<file path="src/rtl/mux4_scan.sv">
// Scans a downstream 4:1 mux by stepping its select, waiting SETTLE cycles per input and sampling Y.
// Define MUX4_SCAN_CONT_EN to rescan continuously after a single start (only rst stops it).
module mux4_scan #(
    parameter int unsigned SETTLE = 1  // legal range 1..15
) (
    input  logic       clk,
    input  logic       rst,
    input  logic       start,
    input  logic       Y,
    output logic [1:0] S,
    output logic       E,
    output logic [3:0] D,
    output logic       valid,
    output logic       busy
);

    typedef enum logic [1:0] {
        ST_IDLE,
        ST_SETTLE,
        ST_SAMPLE,
        ST_DONE
    } state_t;

    localparam logic [3:0] SETTLE_LD = 4'(SETTLE);

    state_t     state_q, state_d;
    logic [1:0] sel_q,   sel_d;
    logic       en_n_q,  en_n_d;
    logic [3:0] data_q,  data_d;
    logic [3:0] shadow_q, shadow_d;
    logic [3:0] cnt_q,   cnt_d;

    always_comb begin
        // NOTE: every next-state signal gets a default first so no path through the case infers a latch.
        state_d  = state_q;
        sel_d    = sel_q;
        en_n_d   = en_n_q;
        data_d   = data_q;
        shadow_d = shadow_q;
        cnt_d    = cnt_q;

        unique case (state_q)
            ST_IDLE: begin
                if (start) begin
                    state_d = ST_SETTLE;
                    sel_d   = 2'd0;
                    en_n_d  = 1'b0;
                    cnt_d   = SETTLE_LD;
                end
            end

            ST_SETTLE: begin
                cnt_d = 4'(cnt_q - 4'd1);
                if (cnt_q <= 4'd1) begin
                    state_d = ST_SAMPLE;
                end
            end

            ST_SAMPLE: begin
                shadow_d[sel_q] = Y;
                if (sel_q == 2'd3) begin
                    // D must already include the bit captured on this same edge.
                    state_d = ST_DONE;
                    en_n_d  = 1'b1;
                    data_d  = shadow_d;
                end else begin
                    state_d = ST_SETTLE;
                    sel_d   = 2'(sel_q + 2'd1);
                    cnt_d   = SETTLE_LD;
                end
            end

            ST_DONE: begin
`ifdef MUX4_SCAN_CONT_EN
                state_d = ST_SETTLE;
                sel_d   = 2'd0;
                en_n_d  = 1'b0;
                cnt_d   = SETTLE_LD;
`else
                state_d = ST_IDLE;
                sel_d   = 2'd0;
`endif
            end

            default: begin
                state_d = ST_IDLE;
            end
        endcase
    end

    // NOTE: sequential state uses non-blocking assignments so every flop samples pre-edge values.
    always_ff @(posedge clk) begin
        if (rst) begin
            state_q  <= ST_IDLE;
            sel_q    <= 2'd0;
            en_n_q   <= 1'b1;
            data_q   <= 4'd0;
            shadow_q <= 4'd0;
            cnt_q    <= 4'd0;
        end else begin
            state_q  <= state_d;
            sel_q    <= sel_d;
            en_n_q   <= en_n_d;
            data_q   <= data_d;
            shadow_q <= shadow_d;
            cnt_q    <= cnt_d;
        end
    end

    assign S     = sel_q;
    assign E     = en_n_q;
    assign D     = data_q;
    assign valid = (state_q == ST_DONE);
    assign busy  = (state_q != ST_IDLE);

    a_enable_tracks_state: assert property (@(posedge clk) disable iff (rst)
        E == !(state_q == ST_SETTLE || state_q == ST_SAMPLE));

    a_valid_single_cycle: assert property (@(posedge clk) disable iff (rst)
        valid |=> !valid);

    a_settle_count_range: assert property (@(posedge clk) disable iff (rst)
        (state_q == ST_SETTLE) |-> (cnt_q >= 4'd1 && cnt_q <= SETTLE_LD));

    a_done_at_last_select: assert property (@(posedge clk) disable iff (rst)
        (state_q == ST_DONE) |-> (sel_q == 2'd3));

endmodule

</file>
<file path="config.mk">
export PLATFORM = asap7
export DESIGN_NAME = mux4_scan
export DESIGN_NICKNAME = d
export VERILOG_FILES = /design/src/rtl/mux4_scan.sv
export SDC_FILE = /design/constraint.sdc
export NUM_CORES = 1
export LEC_CHECK = 0
export ABC_CLOCK_PERIOD_IN_PS = 180
export BUFFER_PORTS_ARGS = -buffer_cell BUFx2_ASAP7_75t_R
export CAP_MARGIN = 20
export CORE_MARGIN = 1
export CORE_UTILIZATION = 55
export CORNER = BC
export CTS_CLUSTER_DIAMETER = 20
export DETAILED_ROUTE_END_ITERATION = 8
export PLACE_DENSITY_LB_ADDON = 0.05
export SYNTH_ARGS = -nofsm -noshare
export SYNTH_HDL_FRONTEND = slang
export SYNTH_SLANG_ARGS = --single-unit
</file>
<file path="constraint.sdc">
# times in ps, capacitances in fF
create_clock -name clk -period 180 [get_ports clk]
set_input_delay 18 -clock clk [delete_from_list [all_inputs] [get_ports clk]]
set_output_delay 18 -clock clk [all_outputs]
set_load 1 [all_outputs]
</file>
# [Yosys cells after proc, flatten, opt, wreduce, memory -nomap -nowiden]
# Index checks and enable logic that the tools add are counted.
[word_totals] output_inout_bits=9 ff_bits=17 elab_cells=46
[classes] n_addsub=2 eq_ne=8 reduce_logical=11 muxes=16 n_lt_le_gt_ge=3
[ops] operator="case mux 4 bit (3 select lines)" n=1
[ops] operator="2-to-1 mux 2 bit" n=5
[ops] operator="AND reduction 3 bit" n=3
[ops] operator="2-to-1 mux 4 bit" n=2
[ops] operator="!= test 2 bit, second input constant" n=4
[ops] operator="case mux 2 bit (4 select lines)" n=1
[ops] operator="equality test 2 bit, second input constant" n=3
[ops] operator="case mux 2 bit (3 select lines)" n=1
[ops] operator="nonzero test 3 bit" n=2
[ops] operator="bitwise mux 4 bit" n=1
[ops] operator="less-or-equal comparator 4 x 1 -> 1 bit, second input constant" n=1
[ops] operator="AND reduction 2 bit" n=2
[ops] operator="nonzero test 2 bit" n=2
[ops] operator="subtractor 4 x 1 -> 4 bit, second input constant" n=1
[ops] operator="less-than comparator 2 x 3 -> 1 bit, second input constant" n=1
[ops] operator="2-to-1 mux 1 bit" n=3
[ops] operator="adder 2 x 1 -> 2 bit, second input constant" n=1
[ops] operator="demux 1 bit (select 2 bit)" n=1
[ops] operator="equality test 2 x 1 -> 1 bit, second input constant" n=1
[ops] operator="greater-or-equal comparator 2 x 1 -> 1 bit, second input constant" n=1
[ops] operator="logical NOT 2 bit" n=1
[ops] operator="case mux 1 bit (2 select lines)" n=1
[ops] operator="logical AND 1 bit" n=1

# [Logic depth before layout (Yosys ltp)]
# Gate-level depths: netlist (run 1).
[logic_depth] ltp_word=5 ltp_mapped=6 ltp_nobuf=4

# [Worst setup path after synthesis (run 1)]
# Ideal clock, no wire load.
[synth_timing] kind="register to register" start="register sel_q[1] (netlist: S[1])" end="register data_q[0] (netlist: D[0])" synth_period_minus_slack_ps=140.1 stages_incl_launch_ff=6 path_slack_ps=39.9 path_buffers=1 arrival_time_ps=129.9 path_cell_list="DFFHQNx1 -> INVx2 -> AND4x1 -> BUFx6f -> NAND2x1 -> OA211x2"
[synth_via] elab_chain_cells=5
[synth_lines] item="start: declaration" line="27" source="logic [1:0] sel_q, sel_d;"
[synth_lines] item="start signal: assignment" line="102" source="sel_q <= sel_d;"
[synth_lines] item="less-than comparator 2 x 3 -> 1 bit (implied by the code) / greater-or-equal comparator 2 x 1 -> 1 bit (equally long branches)" line="60" source="shadow_d[sel_q] = Y;"
[synth_lines] item="logical AND 1 bit (implied by the code)" line="60"
[synth_lines] item="2-to-1 mux 1 bit (implied by the code)" line="60"
[synth_lines] item="demux 1 bit (select 2 bit)" line="60"
[synth_lines] item="bitwise mux 4 bit" line="60"
[synth_lines] item="end signal: assignment" line="104" source="data_q <= data_d;"
[synth_lines] item="end: declaration" line="29" source="logic [3:0] data_q, data_d;"
# Several ways; a longest one is shown, not always the timed one.
# A chain may end at the register's enable or synchronous reset.

# [Worst setup path after layout (run 1)]
[layout_timing] start="register state_q[0]" end="output port busy"
[layout_via] elab_chain_cells=1
[layout_lines] item="start: declaration" line="26" source="state_t state_q, state_d;"
[layout_lines] item="start signal: assignment" line="101" source="state_q <= state_d;"
[layout_lines] item="nonzero test 2 bit" line="114" source="assign busy = (state_q != ST_IDLE);"
[layout_lines] item="end: declaration" line="14" source="output logic busy"
# No other way between the ends.

==> results of run 1 <==
[stage by stage]
step / std cells / hold WS [ps] / area [um^2]
after floorplan: 88 / 22.9 / 11.4
after global placement: 130 / 36.3 / 12.9
after detailed placement: 130 / 36.8 / 12.9
after CTS: 135 / 4.27 / 13.4
after global routing: 135 / 4.69 / 13.4
final: 135 / 4.52 / 13.4
[final cells by class]
class	instances	share of cell area [%]
Tap cell	32	6.99
Multi-Input combinational cell	55	42.2
Inverter	13	4.91
Sequential cell	16	34.9
Clock buffer	4	2.51
Timing Repair Buffer	15	8.41
[cells by family (layout without fill, tap and decap cells)]
| logic type | count (synthesis) | after routing |
|---|---|---|
| AOI/OAI and AO/OA | 27 | 27 |
| and+or+nand+nor | 28 | 28 |
| buffers and inverters | 17 | 32 |
| DFF | 16 | 16 |
[report_power, final]
part / internal (uW) / total (uW) / switching, uW
Sequential: 142 / 151 / 8.54
Combinational: 24.2 / 48.7 / 24.5
Clock: 35.9 / 80.2 / 44.3
Total: 203 / 280 / 77.4
[synth_stat cells]
library cell  count  area share, %
DFFHQNx1         16             41
INVx1            10            3.8
OA211x2           8            8.2
OA21x2            8            7.2
NAND2x1           7            5.4
AND2x2            4            3.1
AND4x1            4            3.6
AOI21x1           4            4.1
NOR2x1            4            3.1
OR3x1             4            3.1
AO21x1            3            2.3
OR2x2             3            2.3
BUFx2             2            1.3
BUFx6f            2            2.6
INVx2             2            1.0
AND3x1            1           0.77
AOI211x1          1            1.5
AOI221x1          1            1.8
INVx5             1           0.90
OAI21x1           1            1.0
OAI22x1           1            1.3
OR4x1             1           0.90
[flip-flops by register name, summed over array words and instances, names as in the netlist]
register,count
S,2
E,1
state_q,2
D,4
cnt_q,4
shadow_q,3
[how the worst min path moves through the flow]
stage                     from    endpoint
after floorplan              Y        D[3]
after global placement     rst  state_q[0]
after detailed placement   rst    cnt_q[3]
after CTS                    Y        D[3]
after global routing         Y        D[3]
final                        Y        D[3]
[placed cells by master (no fill, tap or decap), drive strengths merged]
| cell type | count |
|---|---|
| BUF | 19 |
| DFFHQN | 16 |
| AOI21 | 4 |
| OA21 | 8 |
| OR2 | 3 |
| AOI211 | 1 |
| OR4 | 1 |
| AOI221 | 1 |
| OAI21 | 1 |
| OR3 | 4 |
| NAND2 | 7 |
| OA211 | 8 |
| AND4 | 4 |
| AO21 | 3 |
| AND2 | 4 |
| OAI22 | 1 |
| NOR2 | 4 |
| INV | 13 |
| AND3 | 1 |
[what timing repair did]
action / in CTS / in global routing
hold buffers: 1 / 0
hold endpoints to repair: 1 / 0
setup buffers: 0 / 0
[per-layer routing]
metal / track usage (%) / routed length [um] / vias up
M6: 0 / 0 / 0
M4: 1.98 / 13 / 10
M3: 10.3 / 83 / 36
M1: - / - / 330
M7: 0 / 0 / -
M5: 2.84 / 7 / 0
M2: 12.1 / 68 / 418
[tightest hold or removal path: stages]
cell and delay (ps):
BUFx2 13, NAND2x1 10, AOI21x1 8
==> results.md, run 1 <==
- The combined buffer and inverter count along the critical path is 2.
- The detailed-route DRC error count is 0.
- The synthesized netlist occupies a cell area of 11.4 um^2.
- After synthesis, the largest family of logic cells by area is compound AO/OA/AOI/OAI gates.
- Setup violations remaining at the end of the flow were counted as 0.
- The synthesized netlist devotes around 22% of its cell area to simple gates.
- The critical path goes through BUFx3 -> NAND2x1 -> BUFx2.
- The per-cell routed wire length is ~1.3 um.
- The post-synthesis average cell area is between 0.1 and 0.15 um^2.
- Entering global routing, the biggest net connects 11 pins.
- The core region is 19.4 um^2.
- The share of the Yosys chip area taken by registers is approximately two fifths.
- The clock passes through at most 2 buffers.
- The worst register-to-register path ends at state_q[1].
- The delay of the slowest cell on the worst path is 57 ps.
- The tool flagged a number of max-cap violations equal to 0.
- Tracing the worst setup path back leads to its startpoint at state_q[0].
- The setup check on the worst reg-to-reg path leaves a slack of 29 ps.
- The endpoint class of the critical path is a primary output.
- In the routed layout, each cell is associated on average with a via count of 5.88.
- The post-cts resize count is 0.
- The final critical-path setup slack is between 20 and 25 ps.
- The die footprint is 42.9 um^2.
- The number of max-slew violations in the final report is 0.
- The post-synthesis xor/xnor area fraction is 0%.
- The final-report hold violation count is 0.
- The minimum clock period after layout is 160 ps.
- The area share of fa/ha/maj cells after synthesis is 0%.
- The cell chosen for the clock root is BUFx2.
- Routability-driven placement finished with a final weighted congestion of 0.496.
- The area fraction in compound gates after synthesis is 27.4%.
- The required time reported for the critical path endpoint is 162 ps.
- Across all layers, the routed design uses 794 vias.
- For this block, the routed nets add up to 173 um of wire.
- After layout, the worst path uses 88.6% of the clock period.
- The HPWL after detailed placement is 132 um.
- The category of the critical setup timing path is register to primary output.
- The first detailed-routing pass took 2 iterations.
- The Yosys warning count is 1.
- The share of final-layout standard cells stronger than drive strength 1 is between 40 and 50%.
- The number of top-level pins is 13.
- The run finished with clean final reports.
- The number of antenna repair diodes is 0.
- For this design, the sink count on the clock tree is 16.
- The worst reg-to-reg path cell count is 3.
- The overall routing resource usage is under 10%.
- Power spread over the standard cell area amounts to 21,000 nW/um^2.
- The number of clock buffers added by TritonCTS is 3.
- Row generation in the floorplan step produced 16 rows.
- The final core utilization is 69.0%.
- In the final layout, flip-flops and latches occupy roughly 4.7 um^2.
- The worst hold path class is input port to register.
- The number of design-rule violations left by the first detailed-router iteration is 7.
- The clock latency on the worst-skew pair is 33 ps.
- For this run the aggregate overflow at the end of global routing stands at 0.
- Setup repair after global routing left no endpoint under its margin.
- STA classifies the critical path startpoint as a register.
- Counting every net in the synthesized netlist gives 92.
- The synthesized instance count is 88.
- The clock tree from TritonCTS is done.
- The number of nets in the finished design is 108.
- The launch point of the worst reg-to-reg path is S[1].
- Clock-pin slew was measured on the worst setup and hold paths at around 21 ps.
- The multi-input combinational cell area is 5.64 um^2.
- The chip height is about 6.6 um.
- The number of fill cells in the layout is 92.
- The setup clock skew after layout is 2.56 ps.
- The termination of the worst setup path is busy.
- The initial utilization of the core area, before any placement, comes to 58.9%.
- The sum of negative setup slack is 0 ps.
- The worst hold path passes through 3 cells.
- The fmax is ~6300 MHz.
- Data arrives at the worst endpoint at 142 ps.
- The die width is 6.55 um.
- The via count of the first global-routing pass was 747.
- The slowest stage cell on the critical path is DFFHQNx1.
- The area growth from synthesis to final layout is 17.1%.
- For the pin with the worst max-slew slack, the measured transition is 59.9 ps.
- The first-pass GRT wire length is 308 um.
- The maximum fanout encountered on the critical timing path is 9.
- Power comes to 280 uW.
- Measured against its own limit, the worst slew margin works out to 81.3%.
- During placement, the flow inserted port buffers numbering 12.
- The maximum level of the CTS H-tree is 1.
- The worst voltage drop across the vdd grid is 5.46 mV.
- In this run the number of cells on the critical path is 3.
- The detail route stage leaves a number of antenna-violating nets equal to 0.
- The post-place setup slack is 24.4 ps.
- Summed over all cells, the static leakage comes to 0.00820 uW.
- The number of synthesized register bits is 16.
- The largest delay contributor family on the critical path is flip-flops.
- The distinct cell type count after synthesis is 22.
(Power assumes the default switching activity.)
==> inputs of run 2 (changes only) <==
Settings changed: GPL_TIMING_DRIVEN from default to 0.
==> run 2 against run 1 <==
Via count is 1.0% lower; routed wire length is 4.6% higher; final area is 1.4% higher; combinational power is 4.5% higher; final cell count is 0.74% higher; clock power hardly changed; critical path type unchanged; largest power group unchanged; highest routed layer unchanged.
==> results.md, run 2 (synthesized netlist as in run 1, its figures left out) <==
- At the end of routability-driven placement, the weighted congestion stood at 0.499.
- The overall routing resource usage is 5.93%.
- The number of setup buffers added after CTS is 0.
- The post-route fraction of the period consumed by the critical path is 85.5%.
- The combined buffer and inverter count along the critical path is 2.
- Once the floorplan was initialized, standard cells occupied between 50% and 60% of the core.
- The routed design uses 10 um of M4 wire.
- After layout, the minimum clock period comes to 154 ps.
- The final core utilization is 70.0%.
- Once the clock tree was built, the resizer swapped 0 gates to a different size.
- Max-cap violations in this run came to 0.
- The internal power of the cells totals 203 uW.
- STA classifies the critical path startpoint as a register.
- The worst setup path is captured at a primary output.
- The first-pass GRT wire length is roughly 320 um.
- The maximum level of the CTS H-tree is 1.
- The clock slew at the register clock pins of the worst setup and hold paths is roughly 21 ps.
- The net switching share of the total power is about 28%.
- The setup clock skew after layout is 1.99 ps.
- The residual overflow from global routing is 0.
- The post-placement cell area is ~13 um^2.
- For the worst-skew pair, the clock arrives at the later sink with an insertion delay of 32 ps.
- The worst hold path class is input port to register.
- Buffers placed on the I/O ports in this run total 11.
- The floorplan step defined a core boundary enclosing 19.4 um^2.
- The data arrival at the endpoint of the critical path is 136 ps.
- The cell depth of the worst hold path is 3.
- The category of the critical setup timing path is register to primary output.
- The count of standard-cell rows is 16.
- The critical path goes through BUFx2 -> NOR2x1 -> BUFx2.
- 13 I/O pins were placed.
- Buffers inserted to repair hold after CTS numbered 1.
- The number of max-slew violations in the final report is 0.
- The cell count after placement is 131.
- The share of final-layout standard cells stronger than drive strength 1 is between 40% and 50%.
- In this run, CTS created clock tree buffers numbering 3.
- Along the worst path, the maximum fanout reaches 10.
- The actual transition at the worst max-transition pin is 42.4 ps.
- After detailed routing, the wire length on M2 is 75 um.
- The finished layout holds between 100 and 150 standard cells, fillers aside.
- Summed over all nets, wire length on M3 after detailed routing comes to roughly 84 um.
- The logic depth of the worst setup path including buffers is 3.
- For this run, design rule violations remaining after detail routing come to 0.
- The maximum number of buffers from clock root to sink is 2.
- The number of nets in the finished design is around 110.
- Entering global routing, the biggest net connects 11 pins.
- The final-report hold violation count is 0.
- The analysis attributes to net switching a power of a little under 80 uW.
- The cell with the most instances on the worst path is BUFx2.
- The detailed placement HPWL is 136 um.
- The most common cell after layout, fill and taps aside is BUFx2.
- The count of nets left with antenna violations once routing finished came out at 0.
- Measured against its own limit, the worst slew margin works out to 86.7%.
- The total via count in the routed design is 786.
- Setup repair after global routing left no endpoint under its margin.
- The number of antenna diodes in the final layout is 0.
- Data on the critical path is required at its endpoint by between 150 and 200 ps.
- The cell sitting at the root of the clock tree is a BUFx2.
- The leakage power of the design is about 0.0085 uW.
- On the final layout, the worst hold slack is 3.48 ps.
- TritonCTS built the clock tree.
- The die covers roughly 43 um^2.
- The proportion of power drawn by combinational gates is 18.2%.
- The library cells used most frequently in the layout, excluding fill and tap cells, are 17 x BUFx2, 16 x DFFHQNx1, 10 x INVx1.
- The number of setup violations in the final report is 0.
- The chip height is 6.55 um.
- In this run, the number of DRC markers left after iteration 0 of detailed routing was 12.
- The area growth from synthesis to final layout is 18.8%.
- After detailed routing, the number of vias per cell comes to 5.78.
- The routed wire length is 181 um.
- The total power per unit cell area is 20,700 nW/um^2.
- The via count of the first global-routing pass is 774.
- The floorplan step set the die width to 6.55 um.
- After detailed routing, the average wire length per cell comes to between 1 and 1.5 um.
- The sequential group share of total power is a little over half.
- The slowest stage cell on the critical path is DFFHQNx1.
- The flow ran to the end, and the final reports show no timing, DRC or antenna violations.
- The first-pass iteration count of the detailed router is 2.
- VDD sags by at most about 5.3 mV.
- Counting cells, the worst reg-to-reg path comes to 4.
- The clock network fraction of design power is 28.6%.
- Broken down by cell family, the worst path's largest delay share belongs to flip-flops.
- Counting the fill cells in the layout gives 120.
- After routing, the total negative slack on setup checks comes to 0 ps.
- The delay of the slowest cell on the worst path is around 45 ps.
- After routing the design area is around 14 um^2.
- For this design, the sink count on the clock tree is 16.
- The fmax is roughly 6500 MHz.
[run 2: changes by cell type in the layout (fill, tap and decap cells not counted), sizes merged]
cell,delta
BUF,+1
[run 2: metal layers]
metal  up-vias  share of wire (%)  track usage, %
M3          36                 46            11.2
M2         407                 41            13.1
M4          11                5.5            1.39
M7           -                  0               0
M1         332                  -               -
M5           0                5.0            3.35
M6           0                  0               0
[run 2: layout make-up]
type | instances | area [um^2] | share of cell area [%]
clock buffer | 4 | 0.335 | 2.48
buffer | 4 | 0.437 | 3.23
inverter | 13 | 0.656 | 4.84
timing repair buffer | 12 | 0.875 | 6.46
multi-input combinational | 55 | 5.64 | 41.7
tap | 32 | 0.933 | 6.89
sequential | 16 | 4.67 | 34.4
[run 2: power groups by stage]
stage                     Sequential (uW)  Combinational (uW)  Clock [uW]
after floorplan                       154                42.5           0
after global placement                154                49.9           0
after detailed placement              154                50.4           0
after CTS                             149                51.0        81.0
after global routing                  150                53.2        85.2
final                                 149                50.9        80.1
[run 2: metrics by stage]
step | setup WS (ps) | power, uW
6_report | 26.2 | 280
5_1_grt | 19.3 | 288
4_1_cts | 26.3 | 281
3_5_place_dp | 34.5 | 205
3_3_place_gp | 34.4 | 204
2_1_floorplan | 39.9 | 196
[run 2: final timing paths]
kind	start	slack, ps	endpoint
worst max-delay path	state_q[0]	26	valid
worst min-delay path	Y	3	D[3]
worst max register to register	state_q[0]	38	cnt_q[3]
worst min register to register	D[3]	48	D[3]
[run 2: worst min-delay path: stages]
cell and delay (ps):
BUFx2 13, NAND2x1 10, AOI21x1 7
==> inputs of run 3 (changes only) <==
Settings changed: ABC_CLOCK_PERIOD_IN_PS 180 to 200, CORE_UTILIZATION 55 to 58.
Clock period 180 ps to 200 ps, I/O delays scaled along.
==> run 3 against run 2 <==
Worst hold slack worse by 2.0 ps; setup slack better by 17 ps; non-clock buffer count down 1; global-route usage down 0.054 points; register-to-register slack better by 19 ps; routed wire length down 4.4%; critical endpoint unchanged; total power down 11%; core utilization up 1.3 points; final area down 0.54%; first-iteration DRC count down 83%.
==> results.md, run 3 (synthesized netlist as in run 1, its figures left out) <==
- The net switching share of the total power is 27.4%.
- After detailed routing, the total wire length is 173 um.
- The multi-input combinational cells in the finished layout cover a total of roughly 5.6 um^2.
- The number of max-slew violations in the final report was 0.
- For this design the ratio of total power to cell area is around 19,000 nW/um^2.
- The per-cell routed wire length is 1.28 um.
- The via count of the first global-routing pass is approximately 800.
- The detailed placement HPWL is 134 um.
- The maximum number of buffers from clock root to sink is 2.
- For this design the static power due to leakage is 0.00846 uW.
- The number of sinks driven by the clock tree is 16.
- The slowest stage cell on the critical path is DFFHQNx1.
- The number of design-rule violations left by the first detailed-router iteration is 2.
- The cell chosen for the clock root is BUFx2.
- Walking the worst path, the cells encountered are BUFx2 -> NOR2x1 -> BUFx2.
- In the layout the commonest cells are 16 x DFFHQNx1, 16 x BUFx2, 10 x INVx1.
- The number of top-level pins is 13.
- Setup slack closes at between 40 and 50 ps.
- Across all layers, the routed design uses 804 vias.
- The endpoint class of the critical path is a primary output.
- The chip height is between 6 and 7 um.
- The first detailed-routing pass ran for 2 iterations.
- The die width is ~6.4 um.
- In this run, CTS created clock tree buffers numbering 3.
- For this design, the CTS-stage hold fixing added 0 buffers.
- Across the VDD grid, the largest voltage drop is 6.15 mV.
- The clock tree from TritonCTS is done.
- The mean number of vias per cell is 5.96.
- The post-route netlist has ~44% of its cells at a drive strength greater than 1.
- Setup repair after global routing left no endpoint under its margin.
- The core area is 18.9 um^2.
- The detailed-route DRC error count is 0.
- The number of antenna diodes in the final layout is 0.
- The clock network fraction of design power is between 20 and 30%.
- The die footprint is 41.4 um^2.
- The number of fill cells in the layout is 115.
- Internal power comes to 182 uW.
- The cell with the most instances on the worst path is BUFx2.
- The first global-routing pass estimated 329 um of wire.
- Grouping stages by cell kind, the critical path spends the most delay in flip-flops.
- The nature of the critical path startpoint is a register.
- The sum of negative setup slack is 0 ps.
- The number of nets in the finished design is 108.
- The clock latency on the worst-skew pair is around 32 ps.
- For the pin with the worst max-slew slack, the measured transition is 43.4 ps.
- The count of nets left with antenna violations once routing finished came out at 0.
- The data arrival at the endpoint of the critical path is 137 ps.
- The post-route fraction of the period consumed by the critical path is 78.4%.
- Global routing finished with a remaining overflow of 0.
- The flow ran to the end, and the final reports show no timing, DRC or antenna violations.
- For this run, the share of the core covered by cells in the final layout is 71.3%.
- The delay of the slowest cell on the worst path is roughly 46 ps.
- The overall routing resource usage is approximately 5.9%.
- The analysis attributes to net switching a power of about 70 uW.
- In this run the number of H-tree levels came out at 1.
- The count of buffers added on input and output ports is 11.
- Across the routed clock network, the largest skew measured is around 2.4 ps.
- Once the clock tree was built, the setup fixing pass inserted 0 buffers.
- The count of standard-cell rows is 16.
- The area growth from synthesis to final layout is 18.2%.
- Along the worst path, the maximum fanout reaches 10.
- The critical path contains buffers and inverters numbering 2 combined.
- Post-CTS repair changed the size of 0 cells.
- Before CTS, the worst setup slack after placement is 54.7 ps.
- Entering global routing, the biggest net connects 11 pins.
- Across the run, the number of max-cap violations was 0.
- The clock slew at the register clock pins of the worst setup and hold paths is 21 ps.
- For this run, the top clock speed supported by timing is 6370 MHz.
- The final-report hold violation count is 0.
- The min-delay analysis places its worst path in the category input port to register.
- The required time reported for the critical path endpoint is 180 ps.
- The worst-case headroom to the max-slew limit is roughly 86%.
- Combinational cells account for a little under a fifth of the total power.
- The minimum clock period after layout is 157 ps.
- The sequential cells in the finished layout cover a total of 4.67 um^2.
- Setup violations remaining at the end of the flow were counted as 0.
- The critical path is of the register to primary output type.
- The congestion estimate from routability-driven global placement came to 0.496.
- Sequential cells burn 53.5% of the power.
- For this configuration, the core starts out at a cell density of between 60% and 70%.
-- run 3: final cells by class --
cell class | count | share of cell area, %
sequential | 16 | 34.6
timing repair buffer | 11 | 5.95
multi-input combinational | 55 | 41.9
clock buffer | 4 | 2.49
tap | 32 | 6.93
buffer | 4 | 3.25
inverter | 13 | 4.87
-- run 3: through the flow --
step	area, um^2	power [uW]	hold slack (ps)	instances
final	13.5	251	1.45	135
after global routing	13.5	258	1.01	135
after CTS	13.5	252	1.18	135
after detailed placement	13.1	184	38.2	131
after global placement	13.1	184	38.3	131
after floorplan	11.4	177	24.9	88
-- run 3: final timing paths --
kind	slack, ps	from	to	depth (start not counted)
max reg2reg	57	S[1]	D[0]	5
min	1	rst	state_q[0]	2
min reg2reg	48	D[3]	D[3]	2
max	43	state_q[0]	valid	3
-- run 3: power by group through the flow --
stage               Clock (uW)  Sequential, uW  Combinational, uW
floorplan                    0             138               38.3
global placement             0             139               45.0
detailed placement           0             139               45.1
CTS                       72.8             134               45.3
global route              76.4             135               47.4
finish                    71.4             134               45.3
-- run 3: worst register-to-register path, stage delays in order, from the launching register on --
cell      delay, ps
DFFHQNx1         53
INVx2            15
AND4x1           26
BUFx6f           17
NAND2x1           7
OA211x2          25
-- run 3: layer usage --
metal  up-vias  track usage, %  wire (um)
M2         431            13.0         71
M6           0               0          0
M1         330               -          -
M7           -               0          0
M5           0            2.17          4
M3          36            11.7         86
M4           7            1.82         11
